--- src/rtl/adder_pkg.sv ---
// -----------------------------------------------------------------------------
// adder_pkg
//   Shared definitions for the pipelined adder/subtractor.
//   - OP_ADD / OP_SUB : encodings of the 'sub' mode input.
//   - slice_w()       : per-stage slice width (WIDTH / STAGES).
//   - sat_max/sat_min : signed max/min bit patterns for a given width, returned
//                       in a 64-bit container (callers take the low bits).
// -----------------------------------------------------------------------------
package adder_pkg;

   localparam logic OP_ADD = 1'b0;
   localparam logic OP_SUB = 1'b1;

   // WIDTH must be a multiple of STAGES; no remainder slice is handled.
   function automatic int slice_w(input int width, input int stages);
      return width / stages;
   endfunction

   // 0 followed by (width-1) ones.
   function automatic logic [63:0] sat_max(input int width);
      logic [63:0] r;
      r = '0;
      for (int i = 0; i < width - 1; i++) r[i] = 1'b1;
      return r;
   endfunction

   // 1 followed by (width-1) zeros.
   function automatic logic [63:0] sat_min(input int width);
      logic [63:0] r;
      r = '0;
      r[width-1] = 1'b1;
      return r;
   endfunction

endpackage

--- src/rtl/adder_fa.sv ---
// -----------------------------------------------------------------------------
// adder_fa
//   One-bit full-adder cell.
//   Ports: a_i, b_i, c_i (inputs) -> s_o (sum), c_o (carry out).
// -----------------------------------------------------------------------------
module adder_fa (
   input  logic a_i,
   input  logic b_i,
   input  logic c_i,
   output logic s_o,
   output logic c_o
);

   assign s_o = a_i ^ b_i ^ c_i;
   assign c_o = (a_i & b_i) | (c_i & (a_i ^ b_i));

endmodule

--- src/rtl/adder_slice.sv ---
// -----------------------------------------------------------------------------
// adder_slice
//   Combinational SW-bit ripple-carry chain built from adder_fa cells.
//   Ports:
//     a_i, b_i [SW-1:0] : slice operands (b already inverted for subtract)
//     c_i               : carry into bit 0
//     s_o      [SW-1:0] : slice sum
//     c_o               : carry out of the slice MSB
//     c_msb_o           : carry into the slice MSB (for overflow detection)
// -----------------------------------------------------------------------------
module adder_slice #(
   parameter int SW = 4
) (
   input  logic [SW-1:0] a_i,
   input  logic [SW-1:0] b_i,
   input  logic          c_i,
   output logic [SW-1:0] s_o,
   output logic          c_o,
   output logic          c_msb_o
);

   // Carry kept per bit block rather than in one vector so the chain is not
   // seen as a self-referencing signal.
   for (genvar i = 0; i < SW; i++) begin : g_bit
      logic ci, co;
      if (i == 0) begin : g_c
         assign ci = c_i;
      end else begin : g_c
         assign ci = g_bit[i-1].co;
      end
      adder_fa u_fa (
         .a_i (a_i[i]),
         .b_i (b_i[i]),
         .c_i (ci),
         .s_o (s_o[i]),
         .c_o (co)
      );
   end

   assign c_o     = g_bit[SW-1].co;
   assign c_msb_o = g_bit[SW-1].ci;

endmodule

--- src/rtl/pipelined_adder.sv ---
// -----------------------------------------------------------------------------
// pipelined_adder
//   Pipelined ripple-carry adder/subtractor. WIDTH is split into STAGES slices
//   of SW = WIDTH/STAGES bits; stage k adds slice k and registers the partial
//   sum, the carry and the not-yet-consumed upper operand bits. One beat per
//   cycle, valid/ready handshake, whole pipe stalls together on back-pressure.
//   Latency: a beat presented (and accepted) in cycle N is on the outputs in
//   cycle N+STAGES.
//
//   Ports:
//     clk, rst_n         : clock, asynchronous active-low reset
//     in_valid/in_ready  : operand handshake (in_ready = !out_valid || out_ready)
//     a, b [WIDTH-1:0]   : operands
//     cin                : carry-in (add mode only)
//     sub                : OP_ADD: a+b+cin, OP_SUB: a + ~b + 1
//     out_valid/out_ready: result handshake
//     sum [WIDTH-1:0]    : result modulo 2^WIDTH
//     cout               : carry out of MSB (subtract: 1 = no borrow)
//     overflow           : signed overflow (carry into MSB ^ carry out)
//
//   Build option: define PIPELINED_ADDER_SAT_EN to saturate 'sum' to the
//   signed max/min on overflow (cout/overflow keep their unsaturated values).
// -----------------------------------------------------------------------------
module pipelined_adder
   import adder_pkg::*;
#(
   parameter int WIDTH  = 8,
   parameter int STAGES = 2
) (
   input  logic             clk,
   input  logic             rst_n,
   input  logic             in_valid,
   output logic             in_ready,
   input  logic [WIDTH-1:0] a,
   input  logic [WIDTH-1:0] b,
   input  logic             cin,
   input  logic             sub,
   output logic             out_valid,
   input  logic             out_ready,
   output logic [WIDTH-1:0] sum,
   output logic             cout,
   output logic             overflow
);

   localparam int SW = slice_w(WIDTH, STAGES);

   logic              en;
   logic [STAGES-1:0] vld_q;
   logic [WIDTH-1:0]  sum_q, sum_d;
   logic              cout_q, cout_d;
   logic              ovf_q, ovf_d;

   // Single enable for every stage: bubbles advance too, nothing is compressed.
   assign en        = !vld_q[STAGES-1] || out_ready;
   assign in_ready  = en;
   assign out_valid = vld_q[STAGES-1];
   assign sum       = sum_q;
   assign cout      = cout_q;
   assign overflow  = ovf_q;

   for (genvar k = 0; k < STAGES; k++) begin : g_st
      localparam int LO = k * SW;
      localparam int HI = LO + SW - 1;

      logic [WIDTH-1:LO] a_up, b_up;   // operand bits not yet consumed
      logic [HI:0]       s_all;        // result bits resolved so far
      logic [SW-1:0]     s_sl;
      logic              c_in, c_out, c_msb;

      if (k == 0) begin : g_in
         assign a_up = a;
         assign b_up = (sub == OP_SUB) ? ~b : b;
         assign c_in = (sub == OP_SUB) ? 1'b1 : cin;
         assign s_all = s_sl;
      end else begin : g_in
         assign a_up  = g_st[k-1].g_reg.a_q;
         assign b_up  = g_st[k-1].g_reg.b_q;
         assign c_in  = g_st[k-1].g_reg.c_q;
         assign s_all = {s_sl, g_st[k-1].g_reg.s_q};
      end

      adder_slice #(.SW(SW)) u_slice (
         .a_i     (a_up[HI:LO]),
         .b_i     (b_up[HI:LO]),
         .c_i     (c_in),
         .s_o     (s_sl),
         .c_o     (c_out),
         .c_msb_o (c_msb)
      );

      if (k < STAGES - 1) begin : g_reg
         logic [WIDTH-1:HI+1] a_q, b_q;
         logic [HI:0]         s_q;
         logic                c_q;
         logic                unused_c_msb;

         // Carry into an inner slice MSB has no meaning for the result.
         assign unused_c_msb = c_msb;

         always_ff @(posedge clk or negedge rst_n) begin
            if (!rst_n) begin
               a_q <= '0;
               b_q <= '0;
               s_q <= '0;
               c_q <= 1'b0;
            end else if (en) begin
               a_q <= a_up[WIDTH-1:HI+1];
               b_q <= b_up[WIDTH-1:HI+1];
               s_q <= s_all;
               c_q <= c_out;
            end
         end
      end else begin : g_out
         assign cout_d = c_out;
         assign ovf_d  = c_out ^ c_msb;
`ifdef PIPELINED_ADDER_SAT_EN
         localparam logic [63:0] SMAX = sat_max(WIDTH);
         localparam logic [63:0] SMIN = sat_min(WIDTH);
         // On overflow both effective operands share a sign, which is the
         // sign of the true result.
         assign sum_d = !ovf_d          ? s_all :
                        a_up[WIDTH-1]   ? SMIN[WIDTH-1:0] : SMAX[WIDTH-1:0];
`else
         assign sum_d = s_all;
`endif
      end
   end

   always_ff @(posedge clk or negedge rst_n) begin
      if (!rst_n) begin
         vld_q  <= '0;
         sum_q  <= '0;
         cout_q <= 1'b0;
         ovf_q  <= 1'b0;
      end else if (en) begin
         vld_q[0] <= in_valid;
         for (int k = 1; k < STAGES; k++) vld_q[k] <= vld_q[k-1];
         sum_q  <= sum_d;
         cout_q <= cout_d;
         ovf_q  <= ovf_d;
      end
   end

endmodule
--- config.mk ---
export PLATFORM = asap7
export DESIGN_NAME = pipelined_adder
export DESIGN_NICKNAME = d
export VERILOG_FILES = /design/src/rtl/adder_pkg.sv /design/src/rtl/adder_fa.sv /design/src/rtl/adder_slice.sv /design/src/rtl/pipelined_adder.sv
export SDC_FILE = /design/constraint.sdc
export NUM_CORES = 1
export LEC_CHECK = 0
export CORE_UTILIZATION = 40
export CORNER = BC
export DETAILED_ROUTE_END_ITERATION = 12
export DONT_BUFFER_PORTS = 1
export SYNTH_ARGS = -nofsm -noshare
export SYNTH_HDL_FRONTEND = slang
export SYNTH_SLANG_ARGS = --single-unit
--- constraint.sdc ---
# times in ps, capacitances in fF
create_clock -name clk -period 660 [get_ports clk]
set_clock_uncertainty 10 [all_clocks]
set_input_delay 0 -clock clk [delete_from_list [all_inputs] [get_ports clk]]
set_output_delay 0 -clock clk [all_outputs]
set_load 2 [all_outputs]
==> flow_summary.html, run 1 <==
<table>
<tr><th>Metric</th><th>Value</th></tr>
<tr><th colspan="2">Status</th></tr>
<tr><td>Status</td><td>finished clean</td></tr>
<tr><th colspan="2">Logic synthesis</th></tr>
<tr><td>Post-Synthesis Cell Area</td><td>slightly above 20 sq um</td></tr>
<tr><td>Top cell type by total area after synthesis</td><td>DFFASRHQNx1</td></tr>
<tr><td>Commonest cells in the netlist</td><td>INVx1 (28), DFFASRHQNx1 (25), OA21x2 (19), OAI21x1 (14), FAx1 (8)</td></tr>
<tr><td>Async set or reset register ratio after synthesis</td><td>1.00</td></tr>
<tr><td>Basic-gate share of the synthesized area counting and, or, nand and nor cells</td><td>0.0374</td></tr>
<tr><td>Average cell area after synthesis</td><td>between 0.15 and 0.2 sq um</td></tr>
<tr><td>Proportion of synthesized chip area in sequential cells</td><td>0.468</td></tr>
<tr><td>Number of distinct library cell variants in the gate-level netlist after synthesis</td><td>19</td></tr>
<tr><td>Synthesis warning total</td><td>1</td></tr>
<tr><td>Top post-synthesis cells by area</td><td>DFFASRHQNx1 (47%), OA21x2 (9.6%), FAx1 (8.1%)</td></tr>
<tr><td>Seq cells post-synth</td><td>25</td></tr>
<tr><td>Compound-gate portion of the synthesized area</td><td>0.224</td></tr>
<tr><td>Synthesized instance count</td><td>132</td></tr>
<tr><td>Share of the synthesized netlist area taken by xor and xnor gates</td><td>0.0713</td></tr>
<tr><td>Dominant combinational cell family by area after synthesis</td><td>compound AO/OA/AOI/OAI gates</td></tr>
<tr><td>Top-count cell post-synth</td><td>INVx1</td></tr>
<tr><td>Fraction of synthesized cell area taken by the top area cell type</td><td>0.468</td></tr>
<tr><td>Dominant register cell in the synthesized netlist</td><td>DFFASRHQNx1</td></tr>
<tr><td>Arithmetic-cell share of the synthesized area counting full adders, half adders and majority gates</td><td>0.0806</td></tr>
<tr><th colspan="2">Layout</th></tr>
<tr><td>Number of filler instances in the final layout</td><td>273</td></tr>
<tr><td>Fraction of final layout cells with drive strength greater than 1</td><td>0.453</td></tr>
<tr><td>Final cell count without fillers</td><td>between 200 and 300</td></tr>
<tr><td>Fin nets</td><td>around 240</td></tr>
<tr><td>Post-route cell area</td><td>~27 sq um</td></tr>
<tr><td>Synthesis-to-finish area growth</td><td>31.6%</td></tr>
<tr><td>Antenna diodes</td><td>0</td></tr>
<tr><th colspan="2">Setup path</th></tr>
<tr><td>Kind of cell adding the most delay to the critical path</td><td>flip-flops</td></tr>
<tr><td>Critical Setup Path Class</td><td>reg -&gt; reg</td></tr>
<tr><td>Crit path buffers/inverters</td><td>3</td></tr>
<tr><td>Worst Path Required</td><td>~680 ps</td></tr>
<tr><td>Cell mode on critical path</td><td>BUFx2</td></tr>
<tr><td>Crit end category</td><td>flop</td></tr>
<tr><td>WP data arrival</td><td>~280 ps</td></tr>
<tr><td>Slowest cell delay on critical path</td><td>~110 ps</td></tr>
<tr><td>Ordered cell list for the critical path</td><td>NOR2x2 -&gt; OAI21x1 -&gt; BUFx2 -&gt; BUFx2 -&gt; BUFx2</td></tr>
<tr><td>Critical-path top delay cell</td><td>DFFASRHQNx1</td></tr>
<tr><td>Element type at the critical path start</td><td>flop</td></tr>
<tr><td>Largest fanout on the critical path</td><td>26</td></tr>
<tr><th colspan="2">Routing</th></tr>
<tr><td>Remaining routing DRC violations</td><td>0</td></tr>
<tr><td>Aggregate routed wire length</td><td>between 300 and 400 um</td></tr>
<tr><td>M4 wire length</td><td>30 um</td></tr>
<tr><td>WL M2</td><td>about 130 um</td></tr>
<tr><td>Highest metal layer used by the detailed router</td><td>M5</td></tr>
<tr><td>Length of the first detailed-routing pass in iterations</td><td>3</td></tr>
<tr><td>Routed length per instance</td><td>1.37 um</td></tr>
<tr><td>Antenna violation net count after detailed routing</td><td>0</td></tr>
<tr><td>Number of vias in the routed layout</td><td>roughly 1400</td></tr>
<tr><td>Wire length on M3</td><td>188 um</td></tr>
<tr><td>Iteration-0 DRC count of the detailed router</td><td>32</td></tr>
<tr><td>Vias per inst</td><td>5.22</td></tr>
<tr><th colspan="2">STA</th></tr>
<tr><td>Upper clock frequency limit</td><td>around 3.7 GHz</td></tr>
<tr><td>RSZ-0062 raised after global routing</td><td>no</td></tr>
<tr><td>Hold violation count in the final report</td><td>0</td></tr>
<tr><td>Final critical-path share of the clock period</td><td>0.406</td></tr>
<tr><td>Transition time at the pin with the least slew margin</td><td>about 170 ps</td></tr>
<tr><td>Sum Neg Setup Slack</td><td>0 ps</td></tr>
<tr><td>Max-slew headroom</td><td>0.465</td></tr>
<tr><td>Final Slew Violations</td><td>0</td></tr>
<tr><td>Setup violations, final</td><td>0</td></tr>
<tr><td>Clock period minus worst slack</td><td>around 270 ps</td></tr>
<tr><th colspan="2">Floorplan</th></tr>
<tr><td>I/O pin total</td><td>34</td></tr>
<tr><td>Starting Density</td><td>0.408</td></tr>
<tr><td>Area of the placeable core</td><td>around 50 sq um</td></tr>
<tr><td>Count of standard-cell rows</td><td>26</td></tr>
<tr><td>Die Span X</td><td>between 9 and 10 um</td></tr>
<tr><td>Area of the die</td><td>between 80 and 90 sq um</td></tr>
<tr><td>Vertical extent of the die</td><td>just over 9 um</td></tr>
<tr><th colspan="2">Place</th></tr>
<tr><td>Post-detailed-placement half-perimeter wirelength</td><td>between 200 and 250 um</td></tr>
<tr><td>Number of placed cells counting well taps</td><td>roughly 200</td></tr>
<tr><td>Cell area reported after detailed placement</td><td>21.8 sq um</td></tr>
<tr><td>Routability congestion estimate from global placement</td><td>just under 0.5</td></tr>
<tr><td>Buffers on Ports</td><td>0</td></tr>
<tr><th colspan="2">GRT</th></tr>
<tr><td>Residual overflow from global routing</td><td>0</td></tr>
<tr><td>Total GRT Usage</td><td>0.0589</td></tr>
<tr><td>Global-route wire length before repair</td><td>619 um</td></tr>
<tr><td>Number of global-route vias before repair</td><td>1393</td></tr>
<tr><td>Pin count of the biggest net entering global routing</td><td>27</td></tr>
<tr><th colspan="2">CTS</th></tr>
<tr><td>Insertion delay to the later sink of the worst-skew pair</td><td>~37 ps</td></tr>
<tr><td>Post-cts gate resize count</td><td>0</td></tr>
<tr><td>Clock tree root driver cell</td><td>BUFx2</td></tr>
<tr><td>TritonCTS clock tree</td><td>done</td></tr>
<tr><td>CTS Buf Count</td><td>3</td></tr>
<tr><td>CTS HTree Levels</td><td>1</td></tr>
<tr><td>TritonCTS sink count</td><td>25</td></tr>
<tr><td>Post-CTS clock slew at the launch and capture registers of the worst setup and hold paths</td><td>30 ps</td></tr>
<tr><td>Clock buffer depth</td><td>2</td></tr>
<tr><th colspan="2">Flow run</th></tr>
<tr><td>Max_cap viols</td><td>0</td></tr>
<tr><th colspan="2">Power and ir drop</th></tr>
<tr><td>Static leakage</td><td>between 10 and 15 nW</td></tr>
<tr><td>Power density over the cells</td><td>between 7000 and 8000 nW/um^2</td></tr>
<tr><td>Worst IR Drop VDD</td><td>approximately 0.0014 V</td></tr>
<tr><th colspan="2">Hold path</th></tr>
<tr><td>Class of the tightest hold or removal check</td><td>in -&gt; reg</td></tr>
</table>
final cells by class:
class                           instances  area (sq um)  area share
Clock buffer                            4         0.452      0.0170
Inverter                               29          1.30      0.0487
Multi-Input combinational cell         68          8.37       0.314
Sequential cell                        25          9.48       0.356
Tap cell                               52          1.52      0.0569
Tie cell                               25          1.09      0.0410
Timing Repair Buffer                   61          4.45       0.167
routing by layer:
metal  track usage  up-vias
M7               0        -
M1               -      523
M6               0        0
M2           0.124      764
M3           0.124       74
M5          0.0177        0
M4          0.0200       17
power by group:
part           internal, mW  total (mW)  leakage [nW]  switching (mW)
clock                0.0165      0.0339         0.359          0.0173
combinational        0.0435      0.0856          8.84          0.0421
sequential           0.0737      0.0846          2.98          0.0109
worst paths after layout:
| path | from | end | slack, ps | cells after the start |
|---|---|---|---|---|
| setup / recovery | vld_q[1] | g_st[0].g_reg.b_q[6] | 392 | 5 |
| hold / removal | sub | g_st[0].g_reg.b_q[5] | 0.9 | 5 |
| hold reg to reg | vld_q[0] | vld_q[1] | 30 | 1 |
| max in group asynchronous | rst_n | g_st[0].g_reg.a_q[4] | 613 | 5 |
| min in group asynchronous | rst_n | g_st[0].g_reg.a_q[7] | 7 | 5 |
| setup reg to reg | vld_q[1] | g_st[0].g_reg.b_q[6] | 392 | 5 |
flip-flops by register name, summed over array words and instances (netlist names):
signal	flops
cout	1
g_st.g_reg.a_q	4
g_st.g_reg.b_q	4
sum	8
g_st.g_reg.c_q	1
overflow	1
g_st.g_reg.s_q	4
vld_q	2
per-stage QoR:
step	setup WS [ps]	hold slack [ps]	power, mW	util
2_1_floorplan	427	-26.9	0.153	-
3_3_place_gp	407	-26.1	0.153	0.438
3_5_place_dp	404	-26.4	0.154	0.438
4_1_cts	397	0.687	0.205	0.537
5_1_grt	385	0.652	0.211	0.537
6_report	392	0.851	0.204	0.537
worst register-to-register path, stage by stage, from the launching register on:
cell	delay, ps
DFFASRHQNx1	115
NOR2x2	71
OAI21x1	22
BUFx2	16
BUFx2	12
BUFx2	12
cells by family (layout without fill, tap and decap cells):
kind of cell,Yosys count,after routing
flops,25,25
compound gates,43,43
buf+inv,38,94
xor+xnor,9,9
fa+ha+maj,8,8
simple gates,8,8
other cells,1,25
cells in the final DEF (no fill, tap or decap):
cell type / netlist / final
AOI21x1: 3 / 3
XNOR2x2: 6 / 6
FAx1: 8 / 8
OR3x1: 5 / 5
BUFx12: 0 / 1
XOR2x2: 3 / 3
INVx3: 1 / 1
OA21x2: 19 / 19
NAND2x1: 1 / 1
DFFASRHQNx1: 25 / 25
AO21x1: 7 / 7
OR2x2: 1 / 1
NOR2x2: 1 / 1
INVx1: 28 / 28
TIEHIx1: 1 / 25
OAI21x1: 14 / 14
BUFx2: 1 / 64
repair_timing:
item | in CTS | in global routing
setup buffers | 0 | 0
hold buffers | 61 | 0
hold endpoints to repair | 50 | 0
Note: power is estimated with default switching activity, not from simulation.
==> run 2: changes to the inputs <==
==> constraint.sdc (replaced) <==
# times in ps, capacitances in fF
create_clock -name clk -period 230 [get_ports clk]
set_clock_uncertainty 10 [all_clocks]
set_input_delay 0 -clock clk [delete_from_list [all_inputs] [get_ports clk]]
set_output_delay 0 -clock clk [all_outputs]
set_load 2 [all_outputs]
==> run 2 against run 1 <==
  * The run now ends with negative setup slack unresolved
  * Total power rose to 3.1 times the previous value
  * Design area increased by 8.5%
  * Utilization increased by 4.6 points
  * Sequential cell count is the same
  * Register-to-register slack got worse by 400 ps
  * Sequential power increased to 2.8 times the previous value
  * Critical path depth rose by 5
  * Routed wire length up 9.1%
  * Largest power group unchanged
  * Highest routed layer unchanged
==> flow_summary.html, run 2 (synthesized netlist as in run 1, its figures left out) <==
<table>
<tr><th>Metric</th><th>Value</th></tr>
<tr><th colspan="2">Layout</th></tr>
<tr><td>Finished Core Util</td><td>0.582 (+0.0455)</td></tr>
<tr><td>Most common cell after layout, fill and taps aside</td><td>BUFx2</td></tr>
<tr><td>Fraction of final layout cells with drive strength greater than 1</td><td>0.527 (+0.0739)</td></tr>
<tr><td>Highest-count cells in the layout ignoring fill and taps</td><td>BUFx2 (86), INVx1 (27), DFFASRHQNx1 (25), TIEHIx1 (25), OA21x2 (19)</td></tr>
<tr><td>Synthesis-to-finish area growth</td><td>42.8%</td></tr>
<tr><td>Post-route cell area</td><td>28.9 sq um (+8.5%)</td></tr>
<tr><td>Antenna diodes</td><td>0 (unchanged)</td></tr>
<tr><td>Final cell count without fillers</td><td>295 (+12%)</td></tr>
<tr><td>Number of flip-flops under the largest register name</td><td>8 (unchanged)</td></tr>
<tr><td>Fin nets</td><td>274 (+13%)</td></tr>
<tr><th colspan="2">CTS</th></tr>
<tr><td>Clock buffer depth</td><td>2 (unchanged)</td></tr>
<tr><td>TritonCTS clock tree</td><td>done</td></tr>
<tr><td>TritonCTS sink count</td><td>25 (unchanged)</td></tr>
<tr><td>Insertion delay to the later sink of the worst-skew pair</td><td>37 ps (about the same)</td></tr>
<tr><td>CTS HTree Levels</td><td>1 (unchanged)</td></tr>
<tr><td>Clock tree root driver cell</td><td>BUFx2</td></tr>
<tr><td>Post-CTS clock slew at the launch and capture registers of the worst setup and hold paths</td><td>31 ps (about the same)</td></tr>
<tr><td>CTS Buf Count</td><td>3 (unchanged)</td></tr>
<tr><th colspan="2">Place</th></tr>
<tr><td>Post-detailed-placement half-perimeter wirelength</td><td>244 um (about the same)</td></tr>
<tr><td>Worst setup slack after placement</td><td>-4.21 ps (-408 ps)</td></tr>
<tr><td>Routability congestion estimate from global placement</td><td>0.493 (+0.53%)</td></tr>
<tr><td>Cell area reported after detailed placement</td><td>22.4 sq um (+2.8%)</td></tr>
<tr><td>Number of placed cells counting well taps</td><td>206 (+3.5%)</td></tr>
<tr><td>Buffers on Ports</td><td>0 (unchanged)</td></tr>
<tr><th colspan="2">Hold path</th></tr>
<tr><td>Number of cells traversed by the worst hold path</td><td>6 (+1)</td></tr>
<tr><td>Hold EP</td><td>g_st[0].g_reg.b_q[4]</td></tr>
<tr><td>Class of the tightest hold or removal check</td><td>in -&gt; reg</td></tr>
<tr><td>Hold path startpoint</td><td>out_ready</td></tr>
<tr><th colspan="2">Routing</th></tr>
<tr><td>Number of vias in the routed layout</td><td>1514 (+9.9%)</td></tr>
<tr><td>Remaining routing DRC violations</td><td>0 (unchanged)</td></tr>
<tr><td>Length of the first detailed-routing pass in iterations</td><td>4 (+1)</td></tr>
<tr><td>Routed length per instance</td><td>1.34 um (-2.4%)</td></tr>
<tr><td>Iteration-0 DRC count of the detailed router</td><td>16 (-50%)</td></tr>
<tr><td>Antenna violation net count after detailed routing</td><td>0 (unchanged)</td></tr>
<tr><td>Vias per inst</td><td>5.13 (-1.7%)</td></tr>
<tr><td>Aggregate routed wire length</td><td>395 um (+9.1%)</td></tr>
<tr><th colspan="2">Setup path</th></tr>
<tr><td>Depth of the most critical reg-to-reg path</td><td>10 (+5)</td></tr>
<tr><td>Flop2flop setup slack</td><td>-10 ps (-402 ps)</td></tr>
<tr><td>Element type at the critical path start</td><td>flop</td></tr>
<tr><td>Worst Path Required</td><td>244 ps (-431 ps)</td></tr>
<tr><td>Worst reg2reg endpoint</td><td>sum[7]</td></tr>
<tr><td>Critical Setup Path Class</td><td>reg -&gt; reg</td></tr>
<tr><td>WP data arrival</td><td>254 ps (-29 ps)</td></tr>
<tr><td>Largest fanout on the critical path</td><td>2 (-92%)</td></tr>
<tr><td>Reg2Reg Launch Point</td><td>g_st[0].g_reg.b_q[4]</td></tr>
<tr><td>Crit end category</td><td>flop</td></tr>
<tr><th colspan="2">GRT</th></tr>
<tr><td>Total GRT Usage</td><td>0.0643 (+0.00545)</td></tr>
<tr><td>Number of global-route vias before repair</td><td>1499 (+7.6%)</td></tr>
<tr><td>Pin count of the biggest net entering global routing</td><td>26 (-3.7%)</td></tr>
<tr><td>Global-route wire length before repair</td><td>668 um (+7.9%)</td></tr>
<tr><td>Residual overflow from global routing</td><td>0 (unchanged)</td></tr>
<tr><th colspan="2">Power and ir drop</th></tr>
<tr><td>Static leakage</td><td>14.0 nW (+15%)</td></tr>
<tr><td>Pwr Total</td><td>0.629 mW (+210%)</td></tr>
<tr><td>Power density over the cells</td><td>21700 nW/um^2 (+180%)</td></tr>
<tr><td>Worst IR Drop VDD</td><td>0.00374 V (+170%)</td></tr>
<tr><th colspan="2">STA</th></tr>
<tr><td>Setup violations, final</td><td>2 (+2)</td></tr>
<tr><td>Transition time at the pin with the least slew margin</td><td>80.8 ps (-90.3 ps)</td></tr>
<tr><td>Hold violation count in the final report</td><td>0 (unchanged)</td></tr>
<tr><td>Max-slew headroom</td><td>0.748 (+0.282)</td></tr>
<tr><td>RSZ-0062 raised after global routing</td><td>yes</td></tr>
<tr><td>Sum Neg Setup Slack</td><td>-15.9 ps (-15.9 ps)</td></tr>
<tr><td>Final hold slack</td><td>0.799 ps (-0.0519 ps)</td></tr>
<tr><td>Crit path setup slack, layout</td><td>-9.85 ps (-402 ps)</td></tr>
<tr><td>Final Slew Violations</td><td>0 (unchanged)</td></tr>
<tr><td>Upper clock frequency limit</td><td>4.17 GHz (+12%)</td></tr>
<tr><td>Clock period minus worst slack</td><td>240 ps (-28.2 ps)</td></tr>
<tr><td>Final critical-path share of the clock period</td><td>1.04 (+0.637)</td></tr>
<tr><th colspan="2">Status</th></tr>
<tr><td>Status</td><td>complete, but fails checks</td></tr>
<tr><td>Violated checks</td><td>negative setup slack</td></tr>
<tr><th colspan="2">Floorplan</th></tr>
<tr><td>Count of standard-cell rows</td><td>26 (unchanged)</td></tr>
<tr><td>I/O pin total</td><td>34 (unchanged)</td></tr>
<tr><td>Vertical extent of the die</td><td>9.12 um (unchanged)</td></tr>
<tr><td>Area of the placeable core</td><td>49.7 sq um (unchanged)</td></tr>
<tr><td>Starting Density</td><td>0.408 (unchanged)</td></tr>
<tr><td>Die Span X</td><td>9.12 um (unchanged)</td></tr>
<tr><td>Area of the die</td><td>83.1 sq um (unchanged)</td></tr>
<tr><th colspan="2">Flow run</th></tr>
<tr><td>Max_cap viols</td><td>0 (unchanged)</td></tr>
</table>
==> run 2: changes by cell type in the layout (fill, tap and decap cells not counted), sizes merged <==
cell / before / now
BUF: 65 / 96
==> run 2: cell type report <==
cell class | instances | area, sq um
Inverter | 29 | 1.31
Fill cell | 268 | 20.7
Timing Repair Buffer | 92 | 6.85
Tap cell | 52 | 1.52
Clock buffer | 4 | 0.292
Tie cell | 25 | 1.09
Multi-Input combinational cell | 68 | 8.37
Sequential cell | 25 | 9.48
==> run 2: worst max path at each step <==
stage / to / start / depth (start not counted)
2_1_floorplan: sum[7] / g_st[0].g_reg.a_q[4] / 10
3_3_place_gp: sum[7] / g_st[0].g_reg.a_q[4] / 10
3_5_place_dp: sum[7] / g_st[0].g_reg.a_q[4] / 10
4_1_cts: sum[7] / g_st[0].g_reg.b_q[4] / 10
5_1_grt: sum[7] / g_st[0].g_reg.b_q[4] / 10
6_report: sum[7] / g_st[0].g_reg.b_q[4] / 10
==> run 2: timing repair <==
item / CTS / global route
resized for setup: 1 / 0
setup buffers: 2 / 1
hold buffers: 83 / 0
pin swaps: 1 / 0
hold endpoints to repair: 50 / 0
gates cloned: 0 / 0
endpoints found under the setup margin: 2 / 4
==> run 2: report_power, final <==
| part | total [mW] | leakage (nW) | internal [mW] | switching [mW] |
|---|---|---|---|---|
| Clock | 0.0724 | 0.174 | 0.0234 | 0.0490 |
| Sequential | 0.235 | 2.98 | 0.211 | 0.0234 |
| Combinational | 0.321 | 10.8 | 0.176 | 0.146 |
==> run 2: worst max-delay path, cell delays in order, from the launching register on <==
cell         delay [ps]
DFFASRHQNx1          47
INVx1                11
FAx1                 16
INVx1                12
FAx1                 16
INVx1                12
FAx1                 22
INVx1                13
FAx1                 41
OAI21x1               9
OA21x2               17
==> run 2: layer usage <==
metal  routed length [um]  GRT usage
M7                      0          0
M6                      0          0
M5                     17     0.0226
M4                     34     0.0226
M3                    213      0.145
M2                    130      0.120
==> run 3: changes to the inputs <==
==> constraint.sdc (replaced) <==
# times in ps, capacitances in fF
create_clock -name clk -period 220 [get_ports clk]
set_clock_uncertainty 10 [all_clocks]
set_input_delay 0 -clock clk [delete_from_list [all_inputs] [get_ports clk]]
set_output_delay 0 -clock clk [all_outputs]
set_load 2 [all_outputs]
==> run 3 against run 2 <==
  * The flow still finishes with violations (negative setup slack)
  * Hold slack improved by 0.34 ps
  * Utilization down 0.35 points
  * Worst setup slack worse by 11 ps
  * Register-to-register slack worse by 11 ps
  * Clock power up 42%
  * Critical path depth stayed put
  * Global-route usage up 0.10 points
  * Fmax decreased by 0.44%
  * Critical path type unchanged
==> flow_summary.html, run 3 (synthesized netlist as in run 1, its figures left out) <==
<table>
<tr><th>Metric</th><th>Value</th></tr>
<tr><th colspan="2">GRT</th></tr>
<tr><td>Global routing usage on M2</td><td>0.129 (+0.00833)</td></tr>
<tr><td>Total GRT Usage</td><td>0.0653 (+0.00103)</td></tr>
<tr><td>Routing usage on M3</td><td>0.149 (+0.00357)</td></tr>
<tr><td>Residual overflow from global routing</td><td>0 (unchanged)</td></tr>
<tr><td>M4 Usage GRT</td><td>0.0221 (-0.000514)</td></tr>
<tr><td>Pin count of the biggest net entering global routing</td><td>26 (unchanged)</td></tr>
<tr><td>Gr busiest metal</td><td>M3</td></tr>
<tr><td>Global-route wire length before repair</td><td>684 um (+2.4%)</td></tr>
<tr><td>Number of global-route vias before repair</td><td>1563 (+4.3%)</td></tr>
<tr><th colspan="2">Place</th></tr>
<tr><td>Worst setup slack after placement</td><td>-14.4 ps (-10.2 ps)</td></tr>
<tr><td>Post-detailed-placement half-perimeter wirelength</td><td>249 um (+2.3%)</td></tr>
<tr><td>Cell area reported after detailed placement</td><td>22.2 sq um (-0.72%)</td></tr>
<tr><td>Buffers on Ports</td><td>0 (unchanged)</td></tr>
<tr><td>Routability congestion estimate from global placement</td><td>0.495 (+0.39%)</td></tr>
<tr><th colspan="2">Power and ir drop</th></tr>
<tr><td>Power density over the cells</td><td>23500 nW/um^2 (+8.2%)</td></tr>
<tr><td>Static leakage</td><td>13.9 nW (-0.42%)</td></tr>
<tr><td>Worst IR Drop VDD</td><td>0.00504 V (+35%)</td></tr>
<tr><th colspan="2">Setup path</th></tr>
<tr><td>Reg2Reg Launch Point</td><td>g_st[0].g_reg.b_q[4]</td></tr>
<tr><td>Slowest cell delay on critical path</td><td>48 ps (about the same)</td></tr>
<tr><td>Crit end category</td><td>flop</td></tr>
<tr><td>Worst Path Required</td><td>234 ps (-10 ps)</td></tr>
<tr><td>Critical Setup Path Class</td><td>reg -&gt; reg</td></tr>
<tr><td>Critical-path top delay cell</td><td>DFFASRHQNx1</td></tr>
<tr><td>WP data arrival</td><td>255 ps (about the same)</td></tr>
<tr><td>Largest fanout on the critical path</td><td>2 (unchanged)</td></tr>
<tr><td>Worst Setup SP</td><td>g_st[0].g_reg.b_q[4]</td></tr>
<tr><td>Kind of cell adding the most delay to the critical path</td><td>adder cells</td></tr>
<tr><td>Ordered cell list for the critical path</td><td>INVx1 -&gt; FAx1 -&gt; INVx1 -&gt; FAx1 -&gt; INVx1 -&gt; FAx1 -&gt; INVx1 -&gt; FAx1 -&gt; OAI21x1 -&gt; OA21x2</td></tr>
<tr><td>Crit path buffers/inverters</td><td>4 (unchanged)</td></tr>
<tr><td>Element type at the critical path start</td><td>flop</td></tr>
<tr><th colspan="2">Status</th></tr>
<tr><td>Violated checks</td><td>negative setup slack</td></tr>
<tr><td>Status</td><td>complete, but fails checks</td></tr>
<tr><th colspan="2">STA</th></tr>
<tr><td>Final hold slack</td><td>1.14 ps (+0.338 ps)</td></tr>
<tr><td>Max-slew headroom</td><td>0.755 (+0.00757)</td></tr>
<tr><td>Final critical-path share of the clock period</td><td>1.10 (+0.0522)</td></tr>
<tr><td>Crit path setup slack, layout</td><td>-20.9 ps (-11.1 ps)</td></tr>
<tr><td>Upper clock frequency limit</td><td>4.15 GHz (-0.44%)</td></tr>
<tr><td>Transition time at the pin with the least slew margin</td><td>78.4 ps (-2.42 ps)</td></tr>
<tr><td>Clock period minus worst slack</td><td>241 ps (+1.06 ps)</td></tr>
<tr><td>Hold violation count in the final report</td><td>0 (unchanged)</td></tr>
<tr><td>RSZ-0062 raised after global routing</td><td>yes</td></tr>
<tr><td>Setup violations, final</td><td>3 (+1)</td></tr>
<tr><td>Final Slew Violations</td><td>0 (unchanged)</td></tr>
<tr><th colspan="2">Layout</th></tr>
<tr><td>Synthesis-to-finish area growth</td><td>41.9%</td></tr>
<tr><td>Number of flip-flops under the largest register name</td><td>8 (unchanged)</td></tr>
<tr><td>Finished Core Util</td><td>0.579 (-0.00352)</td></tr>
<tr><td>Post-route cell area</td><td>28.7 sq um (-0.60%)</td></tr>
<tr><td>Most common cell after layout, fill and taps aside</td><td>BUFx2</td></tr>
<tr><td>Fin nets</td><td>270 (-1.5%)</td></tr>
<tr><td>Fraction of final layout cells with drive strength greater than 1</td><td>0.519 (-0.00792)</td></tr>
<tr><td>Highest-count cells in the layout ignoring fill and taps</td><td>BUFx2 (84), INVx1 (27), DFFASRHQNx1 (25), TIEHIx1 (25), OA21x2 (19)</td></tr>
<tr><td>Antenna diodes</td><td>0 (unchanged)</td></tr>
<tr><th colspan="2">CTS</th></tr>
<tr><td>CTS HTree Levels</td><td>1 (unchanged)</td></tr>
<tr><td>Insertion delay to the later sink of the worst-skew pair</td><td>38 ps (about the same)</td></tr>
<tr><td>TritonCTS clock tree</td><td>done</td></tr>
<tr><td>Clock tree root driver cell</td><td>BUFx2</td></tr>
<tr><td>Post-CTS clock slew at the launch and capture registers of the worst setup and hold paths</td><td>34 ps (+3 ps)</td></tr>
<tr><td>Post-cts gate resize count</td><td>0 (-1)</td></tr>
<tr><td>CTS Buf Count</td><td>3 (unchanged)</td></tr>
<tr><td>TritonCTS sink count</td><td>25 (unchanged)</td></tr>
<tr><td>Clock buffer depth</td><td>2 (unchanged)</td></tr>
<tr><th colspan="2">Routing</th></tr>
<tr><td>Vias per inst</td><td>5.25 (+2.3%)</td></tr>
<tr><td>Remaining routing DRC violations</td><td>0 (unchanged)</td></tr>
<tr><td>Length of the first detailed-routing pass in iterations</td><td>4 (unchanged)</td></tr>
<tr><td>Routed length per instance</td><td>1.40 um (+4.2%)</td></tr>
<tr><td>Aggregate routed wire length</td><td>406 um (+2.8%)</td></tr>
<tr><td>Iteration-0 DRC count of the detailed router</td><td>29 (+13)</td></tr>
<tr><td>Wire length on M3</td><td>218 um (+2.3%)</td></tr>
<tr><td>WL M2</td><td>137 um (+5.4%)</td></tr>
<tr><td>M4 wire length</td><td>38 um (+12%)</td></tr>
<tr><td>Number of vias in the routed layout</td><td>1528 (+0.92%)</td></tr>
<tr><td>Antenna violation net count after detailed routing</td><td>0 (unchanged)</td></tr>
<tr><th colspan="2">Floorplan</th></tr>
<tr><td>I/O pin total</td><td>34 (unchanged)</td></tr>
<tr><td>Area of the placeable core</td><td>49.7 sq um (unchanged)</td></tr>
<tr><td>Starting Density</td><td>0.408 (unchanged)</td></tr>
<tr><td>Vertical extent of the die</td><td>9.12 um (unchanged)</td></tr>
<tr><td>Die Span X</td><td>9.12 um (unchanged)</td></tr>
<tr><td>Area of the die</td><td>83.1 sq um (unchanged)</td></tr>
<tr><td>Count of standard-cell rows</td><td>26 (unchanged)</td></tr>
<tr><th colspan="2">Hold path</th></tr>
<tr><td>Class of the tightest hold or removal check</td><td>in -&gt; reg</td></tr>
<tr><td>Hold path startpoint</td><td>out_ready</td></tr>
<tr><th colspan="2">Flow run</th></tr>
<tr><td>Max_cap viols</td><td>0 (unchanged)</td></tr>
</table>
-- run 3: changes by cell type in the layout (fill, tap and decap cells not counted) --
cell and change:
BUFx3 -3, BUFx2 -2, BUFx12 +1
-- run 3: layer usage --
metal	part of all wire	vias up
M7	0	-
M6	0	0
M5	0.027	0
M4	0.094	12
M3	0.54	88
M2	0.34	850
M1	-	578
-- run 3: power by group --
part	leakage [nW]	internal [mW]	switching, mW
logic	10.6	0.177	0.151
registers	2.98	0.221	0.0236
clock network	0.359	0.0497	0.0534
-- run 3: worst reg2reg max path: cells and delay by family (launching register included) --
family	cells	stage delay [ps]
flip-flops	1	48
buffers and inverters	4	48
adder cells (fa/ha/maj)	4	96
AO/OA/AOI/OAI	2	27
-- run 3: stage by stage --
stage               cells  total power [mW]  TNS (ps)
floorplan             156             0.460     -18.6
global placement      204             0.470     -14.9
detailed placement    204             0.473     -25.3
CTS                   290             0.671     -40.9
global route          291             0.698     -70.1
finish                291             0.676     -45.4
-- run 3: worst paths after layout --
path / to / slack (ps) / cells after the start
setup / recovery: sum[7] / -21 / 10
hold / removal: g_st[0].g_reg.b_q[7] / 1 / 6
setup reg to reg: sum[7] / -21 / 10
hold reg to reg: vld_q[1] / 28 / 1
max in group asynchronous: cout / 175 / 5
min in group asynchronous: g_st[0].g_reg.a_q[6] / 5 / 5
-- run 3: area by class of cell --
cell class / count / area, sq um
Sequential cell: 25 / 9.48
Tie cell: 25 / 1.09
Inverter: 29 / 1.31
Clock buffer: 4 / 0.452
Timing Repair Buffer: 88 / 6.52
Multi-Input combinational cell: 68 / 8.37
Fill cell: 257 / 20.9
Tap cell: 52 / 1.52
-- run 3: repair_timing --
item / 4_1_cts / 5_1_grt
hold endpoints to repair: 50 / 0
setup buffers: 1 / 1
pin swaps: 0 / 0
hold buffers: 81 / 0
endpoints found under the setup margin: 3 / 3
